$ cat config.mk
export PLATFORM = ihp-sg13g2
export DESIGN_NAME = spi_flash_target
export DESIGN_NICKNAME = d
export VERILOG_FILES = /design/src/rtl/spi_flash_target.sv
export SDC_FILE = /design/constraint.sdc
export NUM_CORES = 1
export LEC_CHECK = 0
export CAP_MARGIN = 20
export CORE_MARGIN = 24
export CORE_UTILIZATION = 40
export DETAILED_ROUTE_END_ITERATION = 7
export DONT_BUFFER_PORTS = 1
export PLACE_DENSITY = 0.64
export REMOVE_ABC_BUFFERS = 1
export SYNTH_ARGS = -nofsm -noshare
export SYNTH_HDL_FRONTEND = slang
export SYNTH_SLANG_ARGS = --single-unit
$ cat constraint.sdc
create_clock -name clk_i -period 1.4 [get_ports clk_i]
set_input_delay 0.07 -clock clk_i [delete_from_list [all_inputs] [get_ports clk_i]]
set_output_delay 0.07 -clock clk_i [all_outputs]
set_load 0.05 [all_outputs]
$ cat src/rtl/spi_flash_target.sv
// Purpose : SPI mode-0 target emulating the read side of a serial NOR flash (READ 0x03, JEDEC-ID 0x9F).
// Latency : SCK/CS pin edge to internal detect 2-3 clk_i; SDO 1 clk_i after fall detect; mem_rdata_i 1 clk_i after mem_req_o.
// Backpressure: none; the master paces everything through SCK, so memory must answer in exactly one cycle.
// Optional: define SPI_FLASH_TARGET_FASTREAD_EN to accept FAST READ (0x0B) with 8 dummy clocks.
module spi_flash_target #(
    parameter int          ADDR_WIDTH = 24,
    parameter logic [23:0] JEDEC_ID   = 24'hEF4018
) (
    input  logic                  clk_i,
    input  logic                  rst_ni,
    input  logic                  sck_i,
    input  logic                  cs_i,
    input  logic                  sdi_i,
    output logic                  sdo_o,
    output logic                  mem_req_o,
    output logic [ADDR_WIDTH-1:0] mem_addr_o,
    input  logic [7:0]            mem_rdata_i,
    output logic                  busy_o
);

    typedef enum logic [2:0] {
        S_IDLE,
        S_CMD,
        S_ADDR,
`ifdef SPI_FLASH_TARGET_FASTREAD_EN
        S_DUMMY,
`endif
        S_DATA,
        S_JEDEC,
        S_IGNORE
    } state_t;

    logic sck_s1, sck_s2, sck_d;
    logic cs_s1, cs_s2, cs_d;
    logic sdi_s1, sdi_s2;

    state_t                state;
    logic [4:0]            bit_cnt;
    logic [6:0]            cmd_shift;
    logic [ADDR_WIDTH-2:0] addr_shift;
    logic [ADDR_WIDTH-1:0] addr;
    logic [7:0]            tx_shift;
    logic                  load_pending;
    logic [1:0]            jed_idx;
`ifdef SPI_FLASH_TARGET_FASTREAD_EN
    logic                  fast;
`endif

    logic                  sck_rise, sck_fall, cs_rise, cs_fall;
    logic [7:0]            cmd_byte;
    logic [ADDR_WIDTH-1:0] addr_shifted;
    logic [ADDR_WIDTH-1:0] addr_next;
    logic                  last_addr_bit, last_data_bit;

    // Two-flop synchronizers plus a delayed copy for edge detection; idle levels on reset.
    always_ff @(posedge clk_i or negedge rst_ni) begin
        if (!rst_ni) begin
            sck_s1 <= 1'b0; sck_s2 <= 1'b0; sck_d <= 1'b0;
            cs_s1  <= 1'b1; cs_s2  <= 1'b1; cs_d  <= 1'b1;
            sdi_s1 <= 1'b0; sdi_s2 <= 1'b0;
        end else begin
            sck_s1 <= sck_i;  sck_s2 <= sck_s1; sck_d <= sck_s2;
            cs_s1  <= cs_i;   cs_s2  <= cs_s1;  cs_d  <= cs_s2;
            sdi_s1 <= sdi_i;  sdi_s2 <= sdi_s1;
        end
    end

    assign sck_rise = sck_s2 & ~sck_d;
    assign sck_fall = ~sck_s2 & sck_d;
    assign cs_fall  = ~cs_s2 & cs_d;
    assign cs_rise  = cs_s2 & ~cs_d;

    // Shift registers seen with the bit arriving this cycle appended.
    assign cmd_byte     = {cmd_shift, sdi_s2};
    assign addr_shifted = {addr_shift, sdi_s2};

    // The memory strobe fires in the very cycle the last address/data bit is sampled,
    // so the byte is back in time for the following SCK fall.
    assign last_addr_bit = (state == S_ADDR) && sck_rise && (bit_cnt == 5'd23) && !cs_rise;
    assign last_data_bit = (state == S_DATA) && sck_rise && (bit_cnt == 5'd7) && !cs_rise;
    assign addr_next     = last_addr_bit ? addr_shifted
                                         : addr + {{(ADDR_WIDTH-1){1'b0}}, 1'b1};
    assign mem_req_o     = last_addr_bit | last_data_bit;
    assign mem_addr_o    = mem_req_o ? addr_next : '0;

    // Transaction FSM: command decode, address collection, byte streaming; CS rise aborts anything.
    always_ff @(posedge clk_i or negedge rst_ni) begin
        if (!rst_ni) begin
            state        <= S_IDLE;
            bit_cnt      <= '0;
            cmd_shift    <= '0;
            addr_shift   <= '0;
            addr         <= '0;
            tx_shift     <= '0;
            load_pending <= 1'b0;
            jed_idx      <= '0;
            sdo_o        <= 1'b0;
            busy_o       <= 1'b0;
`ifdef SPI_FLASH_TARGET_FASTREAD_EN
            fast         <= 1'b0;
`endif
        end else begin
            load_pending <= mem_req_o;
            if (cs_rise) begin
                state   <= S_IDLE;
                busy_o  <= 1'b0;
                sdo_o   <= 1'b0;
                bit_cnt <= '0;
                jed_idx <= '0;
            end else begin
                case (state)
                    S_IDLE: begin
                        if (cs_fall) begin
                            state   <= S_CMD;
                            busy_o  <= 1'b1;
                            bit_cnt <= '0;
`ifdef SPI_FLASH_TARGET_FASTREAD_EN
                            fast    <= 1'b0;
`endif
                        end
                    end
                    S_CMD: begin
                        if (sck_rise) begin
                            cmd_shift <= cmd_byte[6:0];
                            if (bit_cnt == 5'd7) begin
                                bit_cnt <= '0;
                                case (cmd_byte)
                                    8'h03: state <= S_ADDR;
                                    8'h9F: begin
                                        state    <= S_JEDEC;
                                        tx_shift <= JEDEC_ID[23:16];
                                        jed_idx  <= 2'd1;
                                    end
`ifdef SPI_FLASH_TARGET_FASTREAD_EN
                                    8'h0B: begin
                                        state <= S_ADDR;
                                        fast  <= 1'b1;
                                    end
`endif
                                    default: state <= S_IGNORE;
                                endcase
                            end else begin
                                bit_cnt <= bit_cnt + 5'd1;
                            end
                        end
                    end
                    S_ADDR: begin
                        if (sck_rise) begin
                            addr_shift <= addr_shifted[ADDR_WIDTH-2:0];
                            if (bit_cnt == 5'd23) begin
                                bit_cnt <= '0;
                                addr    <= addr_next;
`ifdef SPI_FLASH_TARGET_FASTREAD_EN
                                state   <= fast ? S_DUMMY : S_DATA;
`else
                                state   <= S_DATA;
`endif
                            end else begin
                                bit_cnt <= bit_cnt + 5'd1;
                            end
                        end
                    end
`ifdef SPI_FLASH_TARGET_FASTREAD_EN
                    S_DUMMY: begin
                        // tx_shift already holds the first byte; just count 8 clocks with SDO low.
                        if (sck_rise) begin
                            if (bit_cnt == 5'd7) begin
                                bit_cnt <= '0;
                                state   <= S_DATA;
                            end else begin
                                bit_cnt <= bit_cnt + 5'd1;
                            end
                        end
                    end
`endif
                    S_DATA: begin
                        if (sck_fall) begin
                            sdo_o    <= tx_shift[7];
                            tx_shift <= {tx_shift[6:0], 1'b0};
                        end
                        if (sck_rise) begin
                            if (bit_cnt == 5'd7) begin
                                bit_cnt <= '0;
                                addr    <= addr_next;
                            end else begin
                                bit_cnt <= bit_cnt + 5'd1;
                            end
                        end
                    end
                    S_JEDEC: begin
                        if (sck_fall) begin
                            sdo_o    <= tx_shift[7];
                            tx_shift <= {tx_shift[6:0], 1'b0};
                        end
                        if (sck_rise) begin
                            if (bit_cnt == 5'd7) begin
                                bit_cnt <= '0;
                                case (jed_idx)
                                    2'd1: begin
                                        tx_shift <= JEDEC_ID[15:8];
                                        jed_idx  <= 2'd2;
                                    end
                                    2'd2: begin
                                        tx_shift <= JEDEC_ID[7:0];
                                        jed_idx  <= 2'd3;
                                    end
                                    default: tx_shift <= 8'h00;
                                endcase
                            end else begin
                                bit_cnt <= bit_cnt + 5'd1;
                            end
                        end
                    end
                    S_IGNORE: begin
                        sdo_o <= 1'b0;
                    end
                    default: state <= S_IDLE;
                endcase
            end
            // Memory data lands one cycle after the strobe, well before the next SCK fall.
            if (load_pending) begin
                tx_shift <= mem_rdata_i;
            end
        end
    end

endmodule

$ cat ihp-sg13g2_excerpts/config.mk
# Some lines of ihp-sg13g2/config.mk
# The design's config.mk overrides what is set with ?=.
export DONT_USE_CELLS += \
sg13g2_lgcp_1 \
sg13g2_sighold \
sg13g2_slgcp_1 \
sg13g2_dfrbp_2
export IO_PLACER_V ?= Metal2
export IO_PLACER_H ?= Metal3
export CORE_MARGIN ?= 17.5
export PLACE_DENSITY ?= 0.65
export MIN_ROUTING_LAYER    ?= Metal2
export MAX_ROUTING_LAYER    ?= Metal5
$ cat ihp-sg13g2_excerpts/tech.lef
# Some lines of ihp-sg13g2/lef/sg13g2_tech.lef
LAYER Metal1
  TYPE ROUTING ;
  DIRECTION HORIZONTAL ;
  PITCH 0.42 ;
  WIDTH 0.16 ;
END Metal1
LAYER Metal2
  TYPE ROUTING ;
  DIRECTION VERTICAL ;
  PITCH 0.48 ;
  WIDTH 0.20 ;
END Metal2
LAYER Metal3
  TYPE ROUTING ;
  DIRECTION HORIZONTAL ;
  PITCH 0.42 ;
  WIDTH 0.20 ;
END Metal3
LAYER Metal4
  TYPE ROUTING ;
  DIRECTION VERTICAL ;
  PITCH 0.48 ;
  WIDTH 0.20 ;
END Metal4
LAYER Metal5
  TYPE ROUTING ;
  DIRECTION HORIZONTAL ;
  PITCH 0.42 ;
  WIDTH 0.20 ;
END Metal5
# Some lines of ihp-sg13g2/lef/sg13g2_stdcell.lef
SITE CoreSite
  CLASS CORE ;
  SIZE 0.48 BY 3.78 ;
END CoreSite
$ cat ihp-sg13g2_excerpts/setRC.tcl
# Some lines of ihp-sg13g2/setRC.tcl
# kohm/um and pF/um, for estimates until the routed wires are extracted.
set_layer_rc -layer Metal2 -resistance 2.53519E-03 -capacitance 1.69121E-04
set_layer_rc -layer Metal3 -resistance 1.54329E-03 -capacitance 1.82832E-04
set_layer_rc -layer Metal4 -resistance 6.31424E-04 -capacitance 1.66454E-04
set_layer_rc -layer Metal5 -resistance 6.84051E-04 -capacitance 8.57431E-05
set_wire_rc -signal -resistance 2.07259E-03 -capacitance 1.73072E-04
set_wire_rc -clock -resistance 2.48603E-03 -capacitance 1.44812E-04
$ cat ihp-sg13g2_excerpts/cells.lib
/* An excerpt, not the whole library; the values are those that the flow read. Cells: for some kinds
   of gate, the type with the most total area after synthesis of the first run. It also covers part
   of the worst setup path after layout of the first run. Delay tables are given for some arcs of
   that path, cut to the rows and columns near its slews and loads. Other cells, attributes and
   tables are omitted. */
/* ihp-sg13g2/lib/sg13g2_stdcell_typ_1p20V_25C.lib */
library (sg13g2_stdcell_typ_1p20V_25C) {
  delay_model : table_lookup;
  capacitive_load_unit (1,pf);
  leakage_power_unit : "1pW";
  time_unit : "1ns";
  voltage_unit : "1V";
  nom_temperature : 25;
  nom_voltage : 1.2;
  operating_conditions (sg13g2_stdcell_typ_1p20V_25C) {
    process : 1;
    temperature : 25;
    voltage : 1.2;
  }
  lu_table_template (TIMING_DELAY_7x7ds1) {
    variable_1 : input_net_transition;
    variable_2 : total_output_net_capacitance;
  }
  cell (sg13g2_buf_4) {
    area : 14.5152;
    pin (X) {
      direction : "output";
      function : "A";
      timing () {
        related_pin : "A";
        timing_sense : positive_unate;
        timing_type : combinational;
        cell_fall (TIMING_DELAY_7x7ds1) {
          index_1 ("0.0186, 0.0966, 0.174");
          index_2 ("0.001, 0.0936, 0.156");
          values ( \
            "0.0624446, 0.126646, 0.162059", \
            "0.0998451, 0.165055, 0.200625", \
            "0.124525, 0.191821, 0.227359" \
          );
        }
      }
    }
    pin (A) {
      direction : "input";
      capacitance : 0.00370215;
      rise_capacitance : 0.0038592;
      fall_capacitance : 0.00354511;
    }
  }
  cell (sg13g2_dfrbpq_1) {
    area : 48.9888;
    cell_leakage_power : 510.516;
    pin (Q) {
      direction : "output";
      function : "IQ";
    }
    pin (CLK) {
      direction : "input";
      capacitance : 0.00276968;
      rise_capacitance : 0.00296935;
      fall_capacitance : 0.00253673;
    }
    pin (D) {
      direction : "input";
      capacitance : 0.00141962;
      rise_capacitance : 0.00140953;
      fall_capacitance : 0.00142972;
    }
    pin (RESET_B) {
      direction : "input";
      capacitance : 0.00508666;
      rise_capacitance : 0.00509659;
      fall_capacitance : 0.00507838;
    }
    ff (IQ,IQN) {
      clear : "RESET_B'";
      clocked_on : "CLK";
      next_state : "D";
    }
  }
  cell (sg13g2_mux2_1) {
    area : 18.144;
    cell_leakage_power : 246.339;
    pin (X) {
      direction : "output";
      function : "(!S*A0)+(S*A1)";
    }
    pin (A0) {
      direction : "input";
      capacitance : 0.00278055;
      rise_capacitance : 0.00282301;
      fall_capacitance : 0.00273808;
    }
    pin (A1) {
      direction : "input";
      capacitance : 0.00288461;
      rise_capacitance : 0.0029269;
      fall_capacitance : 0.00284232;
    }
    pin (S) {
      direction : "input";
      capacitance : 0.00505031;
      rise_capacitance : 0.00509659;
      fall_capacitance : 0.00500403;
    }
  }
  cell (sg13g2_nand2_1) {
    area : 7.2576;
    cell_leakage_power : 81.2456;
    pin (Y) {
      direction : "output";
      function : "!(A*B)";
    }
    pin (A) {
      direction : "input";
      capacitance : 0.00288593;
      rise_capacitance : 0.00292764;
      fall_capacitance : 0.00284422;
    }
    pin (B) {
      direction : "input";
      capacitance : 0.00297812;
      rise_capacitance : 0.00309603;
      fall_capacitance : 0.0028602;
    }
  }
  cell (sg13g2_nand4_1) {
    area : 10.8864;
    pin (Y) {
      direction : "output";
      function : "!(A*B*C*D)";
      timing () {
        related_pin : "C";
        timing_sense : negative_unate;
        timing_type : combinational;
        cell_fall (TIMING_DELAY_7x7ds1) {
          index_1 ("0.0186, 0.0966, 0.174");
          index_2 ("0.001, 0.0234");
          values ( \
            "0.0791897, 0.257114", \
            "0.10484, 0.287102", \
            "0.122763, 0.31317" \
          );
        }
      }
    }
    pin (A) {
      direction : "input";
      capacitance : 0.00287103;
      rise_capacitance : 0.00290247;
      fall_capacitance : 0.00283958;
    }
    pin (B) {
      direction : "input";
      capacitance : 0.00301034;
      rise_capacitance : 0.00310698;
      fall_capacitance : 0.00291369;
    }
    pin (C) {
      direction : "input";
      capacitance : 0.00302907;
      rise_capacitance : 0.00313842;
      fall_capacitance : 0.00291972;
    }
    pin (D) {
      direction : "input";
      capacitance : 0.00299934;
      rise_capacitance : 0.00312127;
      fall_capacitance : 0.00287742;
    }
  }
  cell (sg13g2_nor2_2) {
    area : 10.8864;
    pin (Y) {
      direction : "output";
      function : "!(A+B)";
      timing () {
        related_pin : "B";
        timing_sense : negative_unate;
        timing_type : combinational;
        cell_rise (TIMING_DELAY_7x7ds1) {
          index_1 ("0.0186, 0.0966");
          index_2 ("0.001, 0.0234");
          values ( \
            "0.0310609, 0.0993172", \
            "0.0515849, 0.133242" \
          );
        }
      }
    }
    pin (A) {
      direction : "input";
      capacitance : 0.00580332;
      rise_capacitance : 0.0057576;
      fall_capacitance : 0.00584904;
    }
    pin (B) {
      direction : "input";
      capacitance : 0.00560432;
      rise_capacitance : 0.00575112;
      fall_capacitance : 0.00545751;
    }
  }
  cell (sg13g2_o21ai_1) {
    area : 9.072;
    cell_leakage_power : 126.64;
    pin (Y) {
      direction : "output";
      function : "!((A1+A2)*B1)";
      timing () {
        related_pin : "A2";
        timing_sense : negative_unate;
        timing_type : combinational;
        cell_rise (TIMING_DELAY_7x7ds1) {
          index_1 ("0.0186, 0.0966, 0.174");
          index_2 ("0.001, 0.0234, 0.039");
          values ( \
            "0.0584838, 0.216364, 0.323736", \
            "0.0878974, 0.251992, 0.359716", \
            "0.108542, 0.286795, 0.394957" \
          );
        }
      }
    }
    pin (A1) {
      direction : "input";
      capacitance : 0.00337155;
      rise_capacitance : 0.00346418;
      fall_capacitance : 0.00327892;
    }
    pin (A2) {
      direction : "input";
      capacitance : 0.0033406;
      rise_capacitance : 0.00352754;
      fall_capacitance : 0.00315366;
    }
    pin (B1) {
      direction : "input";
      capacitance : 0.00320963;
      rise_capacitance : 0.00329962;
      fall_capacitance : 0.00311964;
    }
  }
  cell (sg13g2_xnor2_1) {
    area : 14.5152;
    cell_leakage_power : 194.767;
    pin (Y) {
      direction : "output";
      function : "!(A^B)";
      timing () {
        related_pin : "B";
        timing_sense : non_unate;
        timing_type : combinational;
        cell_fall (TIMING_DELAY_7x7ds1) {
          index_1 ("0.0186, 0.0966");
          index_2 ("0.001, 0.0234");
          values ( \
            "0.0417193, 0.137047", \
            "0.0675306, 0.173567" \
          );
        }
      }
    }
    pin (A) {
      direction : "input";
      capacitance : 0.00562179;
      rise_capacitance : 0.00565498;
      fall_capacitance : 0.0055886;
    }
    pin (B) {
      direction : "input";
      capacitance : 0.00508831;
      rise_capacitance : 0.00510961;
      fall_capacitance : 0.00506701;
    }
  }
}
Word-level counts from Yosys, hierarchy flattened
Cells that the tools add are included.
{"block": "op_classes", "multipliers": 0, "eq_ne": 31, "bitwise": 10, "order_cmp": 0, "addsub": 2, "shift": 0, "muxes": 46, "reduce_logical": 27, "div": 0}
{"cell": "24-bit 2-to-1 mux", "n": 6}
{"cell": "8-bit 2-to-1 mux", "n": 8}
{"cell": "24-bit case mux with 2 select lines", "n": 1}
{"cell": "5-bit 2-to-1 mux", "n": 6}
{"cell": "3-bit inequality test, second input constant", "n": 10}
{"cell": "24-bit by 1-bit adder with 24-bit output, second input constant", "n": 1}
{"cell": "8-bit case mux with 3 select lines", "n": 1}
{"cell": "3-bit 2-to-1 mux", "n": 6}
{"cell": "5-bit case mux with 3 select lines", "n": 1}
{"cell": "7-bit case mux with 2 select lines", "n": 1}
{"cell": "2-bit 2-to-1 mux", "n": 6}
{"cell": "3-bit case mux with 4 select lines", "n": 1}
{"cell": "6-bit AND reduction", "n": 2}
{"cell": "8-bit by 2-bit == test with 1-bit output, second input constant", "n": 1}
{"cell": "8-bit == test, second input constant", "n": 1}
{"cell": "2-bit case mux with 2 select lines", "n": 2}
{"cell": "4-bit nonzero test", "n": 2}
{"cell": "7-bit AND reduction", "n": 1}
{"cell": "3-bit by 2-bit == test with 1-bit output, second input constant", "n": 2}
{"cell": "3-bit == test, second input constant", "n": 2}
{"cell": "1-bit logical AND", "n": 6}
{"cell": "2-bit by 1-bit inequality test with 1-bit output, second input constant", "n": 3}
{"cell": "2-bit inequality test, second input constant", "n": 3}
{"cell": "3-bit by 1-bit inequality test with 1-bit output, second input constant", "n": 2}
{"cell": "24 further kinds", "n": 41}
{"block": "totals", "output_inout_bits": 27, "romBits": 0, "in_bits": 13, "latch_bits": 0, "ramBits": 0, "n_memories": 0, "wordCells": 134, "regBits": 83}

Depth between registers and ports, before layout
Gate-level depths: netlist of the first run.
{"block": "logic_depth", "depth_word": 9, "mapped_depth": 10}

Least setup slack after synthesis of the first run
Ideal clock, no wire load.
{"block": "synth_path", "path_kind": "register to register", "start": "reg bit_cnt[0]", "end": "reg addr[0]", "setup_slack_ps": -343, "arrival_time_ps": 1620, "t_required_ps": 1277, "synth_period_minus_slack_ps": 1743, "path_stages_with_launch": 9, "cell_sequence": "dfrbpq_1 -> buf_8 -> nand3_1 -> nor4_2 -> nand4_1 -> buf_4 -> buf_4 -> o21ai_1 -> a21o_1"}
{"block": "synth_between", "elab_chain_cells": 7, "word_cells_on_any_way": 13, "classes_between": "4 x eq/ne; 6 x mux; 3 x reduce/logical"}
{"element": "start, declared", "line": "38", "rtl": "logic [4:0] bit_cnt;"}
{"element": "start signal, assigned", "line": "143", "rtl": "bit_cnt <= bit_cnt + 5'd1;"}
{"element": "start signal, assigned", "line": "159", "rtl": "bit_cnt <= bit_cnt + 5'd1;"}
{"element": "start signal, assigned", "line": "186", "rtl": "bit_cnt <= bit_cnt + 5'd1;"}
{"element": "5-bit == test", "line": "79, 150"}
{"element": "1-bit logical AND (2 in a row)", "line": "79", "rtl": "assign last_addr_bit = (state == S_ADDR) && sck_rise && (bit_cnt == 5'd23) && !cs_rise;"}
{"element": "24-bit 2-to-1 mux", "line": "81", "rtl": "assign addr_next = last_addr_bit ? addr_shifted"}
{"element": "24-bit 2-to-1 mux, on equally long branches", "line": "182, 150"}
{"element": "24-bit 2-to-1 mux, on equally long branches", "line": "181, 148"}
{"element": "24-bit case mux with 2 select lines", "line": "111", "rtl": "case (state)"}
{"element": "end signal, assigned", "line": "152", "rtl": "addr <= addr_next;"}
{"element": "end signal, assigned", "line": "184", "rtl": "addr <= addr_next;"}
{"element": "end, declared", "line": "41", "rtl": "logic [ADDR_WIDTH-1:0] addr;"}
Several ways; a longest one is shown, not always the timed one. The select of a mux whose other input is x is not followed.
A chain may end at the register's enable or synchronous reset.

Final worst setup path of the first run
{"block": "layout_path", "start": "reg addr[0]", "end": "out mem_addr_o[18]"}
{"block": "layout_between", "elab_chain_cells": 3}
{"element": "24-bit by 1-bit adder with 24-bit output", "line": "82", "rtl": ": addr + {{(ADDR_WIDTH-1){1'b0}}, 1'b1};"}
{"element": "24-bit 2-to-1 mux", "line": "81"}
{"element": "24-bit 2-to-1 mux", "line": "84", "rtl": "assign mem_addr_o = mem_req_o ? addr_next : '0;"}
{"element": "end, declared", "line": "16", "rtl": "output logic [ADDR_WIDTH-1:0] mem_addr_o,"}
Every way passes these cells.

Cells and area after synthesis of the first run, for the excerpt's cell types
{"cell": "dfrbpq_1", "n": 83, "total_area_um2": 4066.1}
{"cell": "mux2_1", "n": 41, "total_area_um2": 743.9}
{"cell": "o21ai_1", "n": 66, "total_area_um2": 598.8}
{"cell": "xnor2_1", "n": 28, "total_area_um2": 406.4}
{"cell": "nand2_1", "n": 49, "total_area_um2": 355.6}
{"cell": "nand4_1", "n": 12, "total_area_um2": 130.6}
{"cell": "buf_4", "n": 3, "total_area_um2": 43.5}
{"cell": "nor2_2", "n": 1, "total_area_um2": 10.9}
{"cell": "other types (22)", "n": 212, "total_area_um2": 1963.0}
{"cell": "total", "n": 495, "total_area_um2": 8318.8}

Slew, load and delay along the final worst setup path of the first run
With extracted wires. A load is pins plus wire; the timer also models wire resistance, so a delay can differ from the table's value at that load.
{"block": "layout_launch", "path_kind": "register to output", "launch_clk_at_ns": 0.2923}
{"cell": "dfrbpq_2", "arc": "CLK->Q", "edge_in_out": "rise->rise", "input_wire_delay_ns": 0.0000, "input_transition_ns": 0.0282, "fanout": 2, "load_cap_pF": 0.0125, "arc_delay_ns": 0.1900, "t_out_ns": 0.4823}
{"cell": "nand4_1", "arc": "C->Y", "edge_in_out": "rise->fall", "input_wire_delay_ns": 0.0002, "input_transition_ns": 0.0391, "fanout": 1, "load_cap_pF": 0.0069, "arc_delay_ns": 0.1332, "t_out_ns": 0.6157}
{"cell": "buf_2", "arc": "A->X", "edge_in_out": "fall->fall", "input_wire_delay_ns": 0.0001, "input_transition_ns": 0.1113, "fanout": 3, "load_cap_pF": 0.0260, "arc_delay_ns": 0.1360, "t_out_ns": 0.7518}
{"cell": "nor2_2", "arc": "B->Y", "edge_in_out": "fall->rise", "input_wire_delay_ns": 0.0008, "input_transition_ns": 0.0537, "fanout": 2, "load_cap_pF": 0.0077, "arc_delay_ns": 0.0626, "t_out_ns": 0.8152}
{"cell": "nand4_1", "arc": "D->Y", "edge_in_out": "rise->fall", "input_wire_delay_ns": 0.0001, "input_transition_ns": 0.0575, "fanout": 1, "load_cap_pF": 0.0069, "arc_delay_ns": 0.1431, "t_out_ns": 0.9584}
{"cell": "buf_4", "arc": "A->X", "edge_in_out": "fall->fall", "input_wire_delay_ns": 0.0001, "input_transition_ns": 0.1171, "fanout": 6, "load_cap_pF": 0.0435, "arc_delay_ns": 0.1363, "t_out_ns": 1.0948}
{"cell": "buf_8", "arc": "A->X", "edge_in_out": "fall->fall", "input_wire_delay_ns": 0.0003, "input_transition_ns": 0.0489, "fanout": 3, "load_cap_pF": 0.0220, "arc_delay_ns": 0.0849, "t_out_ns": 1.1799}
{"cell": "nor2_2", "arc": "B->Y", "edge_in_out": "fall->rise", "input_wire_delay_ns": 0.0004, "input_transition_ns": 0.0245, "fanout": 1, "load_cap_pF": 0.0100, "arc_delay_ns": 0.0602, "t_out_ns": 1.2405}
{"cell": "xnor2_1", "arc": "B->Y", "edge_in_out": "rise->fall", "input_wire_delay_ns": 0.0002, "input_transition_ns": 0.0623, "fanout": 2, "load_cap_pF": 0.0101, "arc_delay_ns": 0.0974, "t_out_ns": 1.3381}
{"cell": "o21ai_1", "arc": "A2->Y", "edge_in_out": "fall->rise", "input_wire_delay_ns": 0.0001, "input_transition_ns": 0.0824, "fanout": 1, "load_cap_pF": 0.0108, "arc_delay_ns": 0.1539, "t_out_ns": 1.4921}
{"cell": "buf_8", "arc": "A->X", "edge_in_out": "rise->rise", "input_wire_delay_ns": 0.0001, "input_transition_ns": 0.1420, "fanout": 1, "load_cap_pF": 0.0524, "arc_delay_ns": 0.1285, "t_out_ns": 1.6208}
{"block": "layout_capture", "arrival_time_ns": 1.6215, "t_required_ns": 1.3300, "setup_slack_ns": -0.2915}

==> metrics.txt, run 1 <==
outcome=complete, but fails checks; failing checks=max-fanout violations, negative setup slack; Vias=4087; r2r startpoint=sck_d$_DFF_PN0_; wire length on Metal3=7180 um; Setup crit start kind=flip-flop; syn avg cell area=16.8 sq um; Yosys Warn Count=1; slowest stage delay, CP=0.19 ns; core area=20100 sq um; IR Drop Worst-Case VDD=6.09 mV; final setup vio count=34; Synth Register Bits=83; Final ANT Viol Nets=0; first-pass GRT wire length=25000 um; antenna violations before repair=0; Metal2 WL=8960 um; Nets=657; FILL cells=988; Final Hold Viols=0; Finished Layout Cells=655; htree depth=4; DR WL/cell=25.6 um; Setup crit end=mem_addr_o[18]; crit end category=primary output; footprint of the multi-input gates=4000 sq um; total global-route track usage=5.82%; Finished Core Util=56.8%; LEAKAGE=656 nW; Root Buffer=buf_8; CP cell instances=nand4_1, buf_2, nor2_2, nand4_1, buf_4, buf_8, nor2_2, xnor2_1, o21ai_1, buf_8; share of cells above drive strength 1=22.4%; Bufs and invs on worst path=4; Register Area=4080 sq um; WP data required=1.33 ns; Synth Instances=495; top cell type's share of synthesized area=48.9%; fin crit period=1.69 ns; First-pass DRT Iterations=4; Worst path depth=10; Tapcells=0; Final Cycle Share=121%; FMAX=591 MHz; register area share after synthesis=48.9%; FP Rows=37; pins over their fanout limit=4; Iter 0 DRT Violations=222; vias in the first global route=4022; worst skew pair latency=0.29 ns; commonest non-fill, non-tap cell in the layout=buf_1; fin. max-slew vios=0; GR Overflow Total=0; cell family with most CP delay=buffers and inverters; CP startpoint=addr[0]$_DFFE_PN0P_; Hold WC Path Type=in -> async; Area Growth Syn to Fin=37.4%; DP Cell Count=560; chip height=192 um; Synth area leaders=dfrbpq_1 (49%), mux2_1 (8.9%), o21ai_1 (7.2%), xnor2_1 (4.9%), nand2_1 (4.3%); Die W=192 um; reg2reg end=state[0]$_DFFE_PN0P_; area leader, netlist=dfrbpq_1; Unique masters post-synth=30; worst clock skew=0.00801 ns; clock sink count=83; WS Path Type=reg -> out; vias per std cell=6.24; reg2reg setup slack=-0.26 ns; CP max FO=6; largest net degree at the start of global routing=84; relative slew slack=83.0%; WP data arrival=1.62 ns; area of the mapped netlist=8320 sq um; FF-to-FF path depth=17; Ant. Diodes=0; GPL Wtd Cong=0.509; RSZ-0062 raised after global routing=yes; dpl hpwl=10800 um; Worst-Margin Slew=0.427 ns; TritonCTS clock tree=built; final hold slack=0.0253 ns; Ports=40; Total Die Area=36900 sq um; WL Metal4=607 um; cts bufs inserted=17; worst-case clock buffer depth=2; Starting Density=41.3%; Worst path slowest cell=dfrbpq_2; cell area power density=572 nW/um^2; commonest cells after routing, fill and taps aside=buf_1 (79), dfrbpq_1 (74), o21ai_1 (66); drt drc=0; Max-Cap Viols=0; setup slack after layout=-0.291 ns; Worst-path clk slew=0.03 ns; IO buf count=0; final wirelength=16800 um
==> stage by stage <==
stage	total power, mW	setup slack, ns	setup TNS [ns]	instance area [sq um]
5_1_grt	6.73	-0.432	-11.00	11400
2_1_floorplan	3.80	-1.85	-85.21	8010
4_1_cts	6.48	-0.227	-5.16	10800
6_report	6.54	-0.291	-6.79	11400
3_5_place_dp	3.92	-0.0354	-0.339	9190
3_3_place_gp	3.89	-0.0558	-0.319	9190
==> worst register-to-register path: cells and delay by family (launching register included) <==
kind            cells  stage delay, ns
buf+inv            11            0.77
compound gates      3            0.30
simple gates        3            0.29
flops               1            0.19
==> cells by family after synthesis <==
kind of cell / share of synthesized area (%)
flops: 48.9
mux: 8.94
simple gates: 18.3
buf+inv: 5.23
xor+xnor: 6.98
compound gates: 11.6
==> Yosys cell counts (all sizes together) <==
library cell	number
dfrbpq	83
o21ai	66
nand2	49
nor2	42
mux2	41
buf	34
xnor2	28
inv	24
nor3	17
a21oi	14
nor2b	14
nand3	13
a221oi	12
nand4	12
xor2	12
and2	7
or2	7
a22oi	5
nand2b	5
nor4	5
and3	2
a21o	1
and4	1
or4	1
==> final cells by class <==
| type | instances | area share [%] |
|---|---|---|
| clock inverters | 13 | 0.619 |
| multi-input cells | 354 | 35.0 |
| repair buffers | 164 | 21.0 |
| clock buffers | 17 | 6.56 |
| flip-flops and latches | 83 | 35.7 |
| inverters | 24 | 1.16 |
==> how the worst min path moves through the flow <==
stage,start,end,slack [ns],cells past startpoint
floorplan,sck_i,sck_s1$_DFF_PN0_,0.10,0
CTS,rst_ni,addr[10]$_DFFE_PN0P_,-0.1,0
detailed placement,sck_i,sck_s1$_DFF_PN0_,0.10,0
finish,rst_ni,addr[17]$_DFFE_PN0P_,0.03,1
global route,rst_ni,addr[18]$_DFFE_PN0P_,0.0001,1
global placement,sck_i,sck_s1$_DFF_PN0_,0.10,0
==> layer usage <==
metal	track usage [%]	share of wire, %	vias up
Metal5	0	0	-
Metal1	-	-	2081
Metal3	9.19	43	130
Metal2	14.5	53	1876
Metal4	0.122	3.6	0
==> power by group <==
| group | total, mW | internal (mW) | switching [mW] |
|---|---|---|---|
| combinational | 0.457 | 0.231 | 0.225 |
| clock | 2.54 | 1.74 | 0.799 |
| sequential | 3.54 | 3.42 | 0.129 |
==> state kept, by name, indices dropped and copies added (netlist names), 2 cells and up <==
name,cells
addr,24
addr_shift,23
tx_shift,8
cmd_shift,7
bit_cnt,5
state,3
jed_idx,2
==> what timing repair did <==
| action | 4_1_cts | 5_1_grt |
|---|---|---|
| pin swaps | 36 | 38 |
| endpoints found under the hold margin | 94 | 12 |
| resized for setup | 68 | 60 |
| setup endpoints to repair | 35 | 72 |
| hold buffers | 11 | 3 |
| setup buffers | 45 | 22 |
(Power assumes the default switching activity.)
==> run 2, diff against run 1 <==
--- a/config.mk
+++ b/config.mk
@@ -10,6 +10,7 @@
 export CORE_UTILIZATION = 40
 export DETAILED_ROUTE_END_ITERATION = 7
 export DONT_BUFFER_PORTS = 1
+export HOLD_SLACK_MARGIN = 0.15
 export PLACE_DENSITY = 0.64
 export REMOVE_ABC_BUFFERS = 1
 export SYNTH_ARGS = -nofsm -noshare
==> run 2 against run 1 <==
The run ends with negative hold slack, max-fanout violations, negative setup slack unresolved. Non-clock buffer count decreased by 1. Combinational power decreased by 7.9%. Register-to-register slack about the same. Worst hold slack got worse by 0.14 ns. Global-route usage unchanged. Final cell count down 0.15%. Design area shrank 0.40%. Flip-flop and latch count unchanged. Die area did not move. Clock power about the same. Via count decreased by 0.86%. Sequential power about the same. Largest cell class unchanged.
==> metrics.txt, run 2 (synthesis gave the netlist of run 1 again) <==
final instance area=11400 sq um (-0.40%); final hold slack=-0.119 ns (-0.145 ns); chip height=192 um (unchanged); CP startpoint=addr[2]$_DFFE_PN0P_; IR Drop Worst-Case VDD=6.11 mV (+0.38%); GPL Wtd Cong=0.509 (unchanged); final wirelength=16500 um (-1.3%); largest net degree at the start of global routing=84 (unchanged); LEAKAGE=658 nW (+0.33%); reg2reg end=state[0]$_DFFE_PN0P_; r2r startpoint=sck_d$_DFF_PN0_; total global-route track usage=5.82% (unchanged); CP max FO=6 (unchanged); Hold WC Path Type=in -> async; FMAX=591 MHz (about the same); DR WL/cell=25.3 um (-1.2%); Largest register FFs=24 (unchanged); WP data required=1.33 ns (about the same); vias per std cell=6.20 (-0.70%); drt drc=0 (unchanged); First-pass DRT Iterations=4 (unchanged); Root Buffer=buf_8; Final Cycle Share=121% (about the same); FP Rows=37 (unchanged); htree depth=4 (unchanged); Ant. Diodes=0 (unchanged); Ports=40 (unchanged); fin crit period=1.69 ns (+0.000221 ns); relative slew slack=88.8% (+5.8 points); IO buf count=0 (unchanged); vias in the first global route=4022 (unchanged); RSZ-0062 raised after global routing=yes; worst clock skew=0.00778 ns (-0.000238 ns); Starting Density=41.3% (unchanged); FILL cells=989 (+0.10%); DP Cell Count=560 (unchanged); GR Overflow Total=0 (unchanged); Max-Cap Viols=0 (unchanged); Die W=192 um (unchanged); Final ANT Viol Nets=0 (unchanged); failing checks=negative hold slack, max-fanout violations, negative setup slack; Nets=656 (-0.15%); total power=6.50 mW (-0.54%); Setup crit end=mem_addr_o[18]; core area=20100 sq um (unchanged); outcome=complete, but fails checks; crit end category=primary output; Total Die Area=36900 sq um (unchanged); FF-to-FF path depth=17 (unchanged); largest registers=addr: 24 flops, addr_shift: 23 flops, tx_shift: 8 flops; pins over their fanout limit=1 (-3); clock sink count=83 (unchanged); antenna violations before repair=0 (unchanged); dpl hpwl=10800 um (unchanged); WP data arrival=1.62 ns (about the same); Finished Layout Cells=654 (-0.15%); cell area power density=571 nW/um^2 (-0.14%); first-pass GRT wire length=25000 um (unchanged); Vias=4052 (-0.86%); Worst-path clk slew=0.03 ns (about the same); Tapcells=0 (unchanged); commonest non-fill, non-tap cell in the layout=buf_1; Iter 0 DRT Violations=205 (-7.7%); DP Area=9190 sq um (unchanged); setup slack after layout=-0.292 ns (-0.000221 ns); Final Hold Viols=83 (+83); Worst-Margin Slew=0.281 ns (-0.146 ns); cts bufs inserted=17 (unchanged); WS Path Type=reg -> out; worst-case clock buffer depth=2 (unchanged); commonest cells after routing, fill and taps aside=buf_1 (79), dfrbpq_1 (74), o21ai_1 (66); reg2reg setup slack=-0.27 ns (about the same); footprint of the multi-input gates=4000 sq um (unchanged); TritonCTS clock tree=built; Register Area=4080 sq um (unchanged); fin. max-slew vios=0 (unchanged); largest register by flop count=addr; worst skew pair latency=0.29 ns (about the same); Setup crit start kind=flip-flop; Area Growth Syn to Fin=36.9%; share of cells above drive strength 1=22.3% (-0.12 points); final setup vio count=34 (unchanged)
==> run 2: cell types whose count changed in the layout (fill, tap and decap cells not counted), sizes merged <==
cell and delta:
buf -1
==> run 2: worst max-delay path, cell delays in order, from the launching register on <==
cell,delay [ns]
dfrbpq_2,0.19
nand4_1,0.14
buf_2,0.14
nor2_2,0.06
nand4_1,0.14
buf_4,0.14
buf_8,0.08
nor2_2,0.06
xnor2_1,0.10
o21ai_1,0.15
buf_8,0.13
==> run 2: cell type report <==
type                            instances  area share [%]
Inverter                               24            1.16
Timing Repair Buffer                  163            20.7
Sequential cell                        83            35.9
Clock inverter                         13           0.622
Clock buffer                           17            6.58
Multi-Input combinational cell        354            35.1
==> run 2: worst min path at each step <==
stage / end / slack [ns] / depth (start not counted)
6_report: addr[11]$_DFFE_PN0P_ / -0.12 / 0
5_1_grt: addr[11]$_DFFE_PN0P_ / -0.12 / 0
4_1_cts: addr[10]$_DFFE_PN0P_ / -0.1 / 0
3_5_place_dp: sck_s1$_DFF_PN0_ / 0.10 / 0
3_3_place_gp: sck_s1$_DFF_PN0_ / 0.10 / 0
2_1_floorplan: sck_s1$_DFF_PN0_ / 0.10 / 0
==> run 2: through the flow <==
stage	utilization [%]	hold slack (ns)	setup slack, ns	TNS [ns]
6_report	56.5	-0.119	-0.292	-7.34
5_1_grt	56.5	-0.118	-0.432	-11.00
4_1_cts	53.9	-0.0990	-0.227	-5.16
3_3_place_gp	45.6	0.102	-0.0558	-0.319
2_1_floorplan	-	0.102	-1.85	-85.21
3_5_place_dp	45.6	0.102	-0.0354	-0.339
==> run 2: repair_timing <==
| action | 4_1_cts | 5_1_grt |
|---|---|---|
| resized for setup | 68 | 60 |
| hold buffers | 11 | 2 |
| pin swaps | 36 | 38 |
| setup buffers | 45 | 22 |
| endpoints found under the hold margin | 94 | 85 |
| endpoints found under the setup margin | 35 | 72 |
==> run 2: power by group <==
group / switching [mW] / internal (mW) / total (mW)
clock: 0.799 / 1.74 / 2.54
combinational: 0.195 / 0.225 / 0.421
sequential: 0.129 / 3.42 / 3.55
==> run 2: metal layers <==
metal / wire length (um) / vias up / track usage (%)
Metal5: 0 / - / 0
Metal4: 509 / 0 / 0.122
Metal3: 7070 / 123 / 9.19
Metal2: 8950 / 1852 / 14.5
Metal1: - / 2077 / -
==> run 3, diff against run 2 <==
--- a/config.mk
+++ b/config.mk
@@ -11,7 +11,7 @@
 export DETAILED_ROUTE_END_ITERATION = 7
 export DONT_BUFFER_PORTS = 1
 export HOLD_SLACK_MARGIN = 0.15
-export PLACE_DENSITY = 0.64
+export PLACE_DENSITY_LB_ADDON = 0.1
 export REMOVE_ABC_BUFFERS = 1
 export SYNTH_ARGS = -nofsm -noshare
 export SYNTH_HDL_FRONTEND = slang
==> run 3 against run 2 <==
The flow still finishes with violations (negative hold slack, max-fanout violations, negative setup slack). Largest cell class unchanged. Core utilization is 0.19 points higher. Design area is 0.33% higher. Worst setup slack better by 0.040 ns. Critical endpoint is now mem_addr_o[1]. Count of clock-buffer cells in the layout stayed put. Flip-flop and latch count stayed put. Critical path depth is 1 lower. Non-clock buffer count stayed put. Power is 0.21% lower. Global-route usage is 0.20 points higher. Sequential power hardly changed. Register-to-register slack better by 0.04 ns. Die area stayed put.
==> metrics.txt, run 3 (synthesis gave the netlist of run 1 again) <==
outcome=complete, but fails checks; failing checks=negative hold slack, max-fanout violations, negative setup slack; Starting Density=41.3% (unchanged); TritonCTS clock tree=built; final setup vio count=31 (-8.8%); commonest non-fill, non-tap cell in the layout=dfrbpq_1; First-pass DRT Iterations=4 (unchanged); crit end category=primary output; IR Drop Worst-Case VDD=7.76 mV (+27%); CP startpoint=sck_d$_DFF_PN0_; Tapcells=0 (unchanged); first-pass GRT wire length=25600 um (+2.3%); Ant. Diodes=0 (unchanged); Ports=40 (unchanged); core area=20100 sq um (unchanged); relative slew slack=88.5% (-0.34 points); fin. max-slew vios=0 (unchanged); Worst-Margin Slew=0.289 ns (+0.00846 ns); total global-route track usage=6.02% (+0.20 points); Vias=3911 (-3.5%); r2r startpoint=addr[1]$_DFFE_PN0P_; drt drc=0 (unchanged); WP data required=1.33 ns (about the same); DP Cell Count=566 (+1.1%); share of cells above drive strength 1=21.3% (-1.1 points); Final ANT Viol Nets=0 (unchanged); reg2reg end=addr[9]$_DFFE_PN0P_; largest registers=addr: 24 flops, addr_shift: 23 flops, tx_shift: 8 flops; Max-Cap Viols=0 (unchanged); post-route setup TNS=-6.07 ns (+1.26 ns); DR WL/cell=24.8 um (-1.7%); total power=6.49 mW (-0.21%); RSZ-0062 raised after global routing=yes; cell area power density=568 nW/um^2 (-0.54%); Hold WC Path Type=in -> async; worst-case clock buffer depth=2 (unchanged); LEAKAGE=642 nW (-2.4%); Finished Layout Cells=654 (unchanged); final hold slack=-0.110 ns (+0.00939 ns); GR Overflow Total=0 (unchanged); setup slack after layout=-0.252 ns (+0.0400 ns); Die W=192 um (unchanged); pre-CTS setup slack=-0.0305 ns (+0.00484 ns); Area Growth Syn to Fin=37.3%; worst skew pair latency=0.30 ns (about the same); FMAX=605 MHz (+2.4%); worst clock skew=0.00507 ns (-0.00270 ns); antenna violations before repair=0 (unchanged); reg2reg setup slack=-0.23 ns (+0.04 ns); htree depth=4 (unchanged); WS Path Type=reg -> out; Final Cycle Share=118% (-2.9 points); Total Die Area=36900 sq um (unchanged); fin crit period=1.65 ns (-0.0400 ns); vias per std cell=5.98 (-3.5%); dpl hpwl=11000 um (+1.2%); Root Buffer=buf_8; Setup crit start kind=flip-flop; Iter 0 DRT Violations=236 (+15%); pins over their fanout limit=1 (unchanged); largest register by flop count=addr; IO buf count=0 (unchanged); final wirelength=16300 um (-1.7%); Largest register FFs=24 (unchanged); largest net degree at the start of global routing=84 (unchanged); Final Hold Viols=83 (unchanged); Nets=656 (unchanged); CP max FO=8 (+2); commonest cells after routing, fill and taps aside=dfrbpq_1 (80), buf_1 (73), o21ai_1 (66); chip height=192 um (unchanged); Worst-path clk slew=0.03 ns (about the same); WP data arrival=1.58 ns (-0.04 ns); cts bufs inserted=17 (unchanged); vias in the first global route=4004 (-0.45%); FP Rows=37 (unchanged); GPL Wtd Cong=0.505 (-0.79%); FF-to-FF path depth=13 (-4); clock sink count=83 (unchanged)
[run 3: repair_timing]
item                                    4_1_cts  5_1_grt
hold endpoints to repair                     94       85
hold buffers                                 11        2
setup buffers                                40       15
pin swaps                                    36       44
endpoints found under the setup margin       32       65
gates resized for setup                      60       61
[run 3: layout make-up]
class / instances / area [sq um]
Clock buffer: 17 / 749
Timing Repair Buffer: 163 / 2430
Inverter: 24 / 143
Fill cell: 1061 / 8720
Multi-Input combinational cell: 354 / 3960
Sequential cell: 83 / 4070
Clock inverter: 13 / 70.8
[run 3: how the worst max path moves through the flow]
stage / end / slack (ns)
after CTS: mem_addr_o[13] / -0.25
after detailed placement: addr_shift[21]$_DFFE_PN0P_ / -0.03
final: mem_addr_o[1] / -0.25
after global routing: mem_addr_o[20] / -0.44
after floorplan: load_pending$_DFF_PN0_ / -1.85
after global placement: addr_shift[22]$_DFFE_PN0P_ / -0.01
[run 3: critical path: stages (launching register included)]
cell	delay, ns
dfrbpq_1	0.17
nand2b_2	0.12
buf_2	0.09
nor4_2	0.14
nand4_1	0.17
buf_8	0.15
buf_8	0.08
buf_16	0.07
o21ai_1	0.15
buf_8	0.13
[run 3: where the power goes]
group          switching, mW  internal (mW)  total [mW]
combinational          0.202          0.211       0.413
clock                  0.813           1.74        2.55
sequential             0.113           3.41        3.52
[run 3: metal layers]
metal | wire length [um] | up-vias | global-route usage, % | share of wire (%)
Metal1 | - | 2076 | - | -
Metal2 | 8750 | 1767 | 14.4 | 54
Metal3 | 7250 | 68 | 10.1 | 45
Metal4 | 249 | 0 | 0.0122 | 1.5
Metal5 | 0 | - | 0 | 0
[run 3: through the flow]
step                cell area [sq um]  util, %
floorplan                        8010        -
global placement                 9220     45.8
detailed placement               9220     45.8
CTS                             10800     53.8
global route                    11400     56.7
finish                          11400     56.7
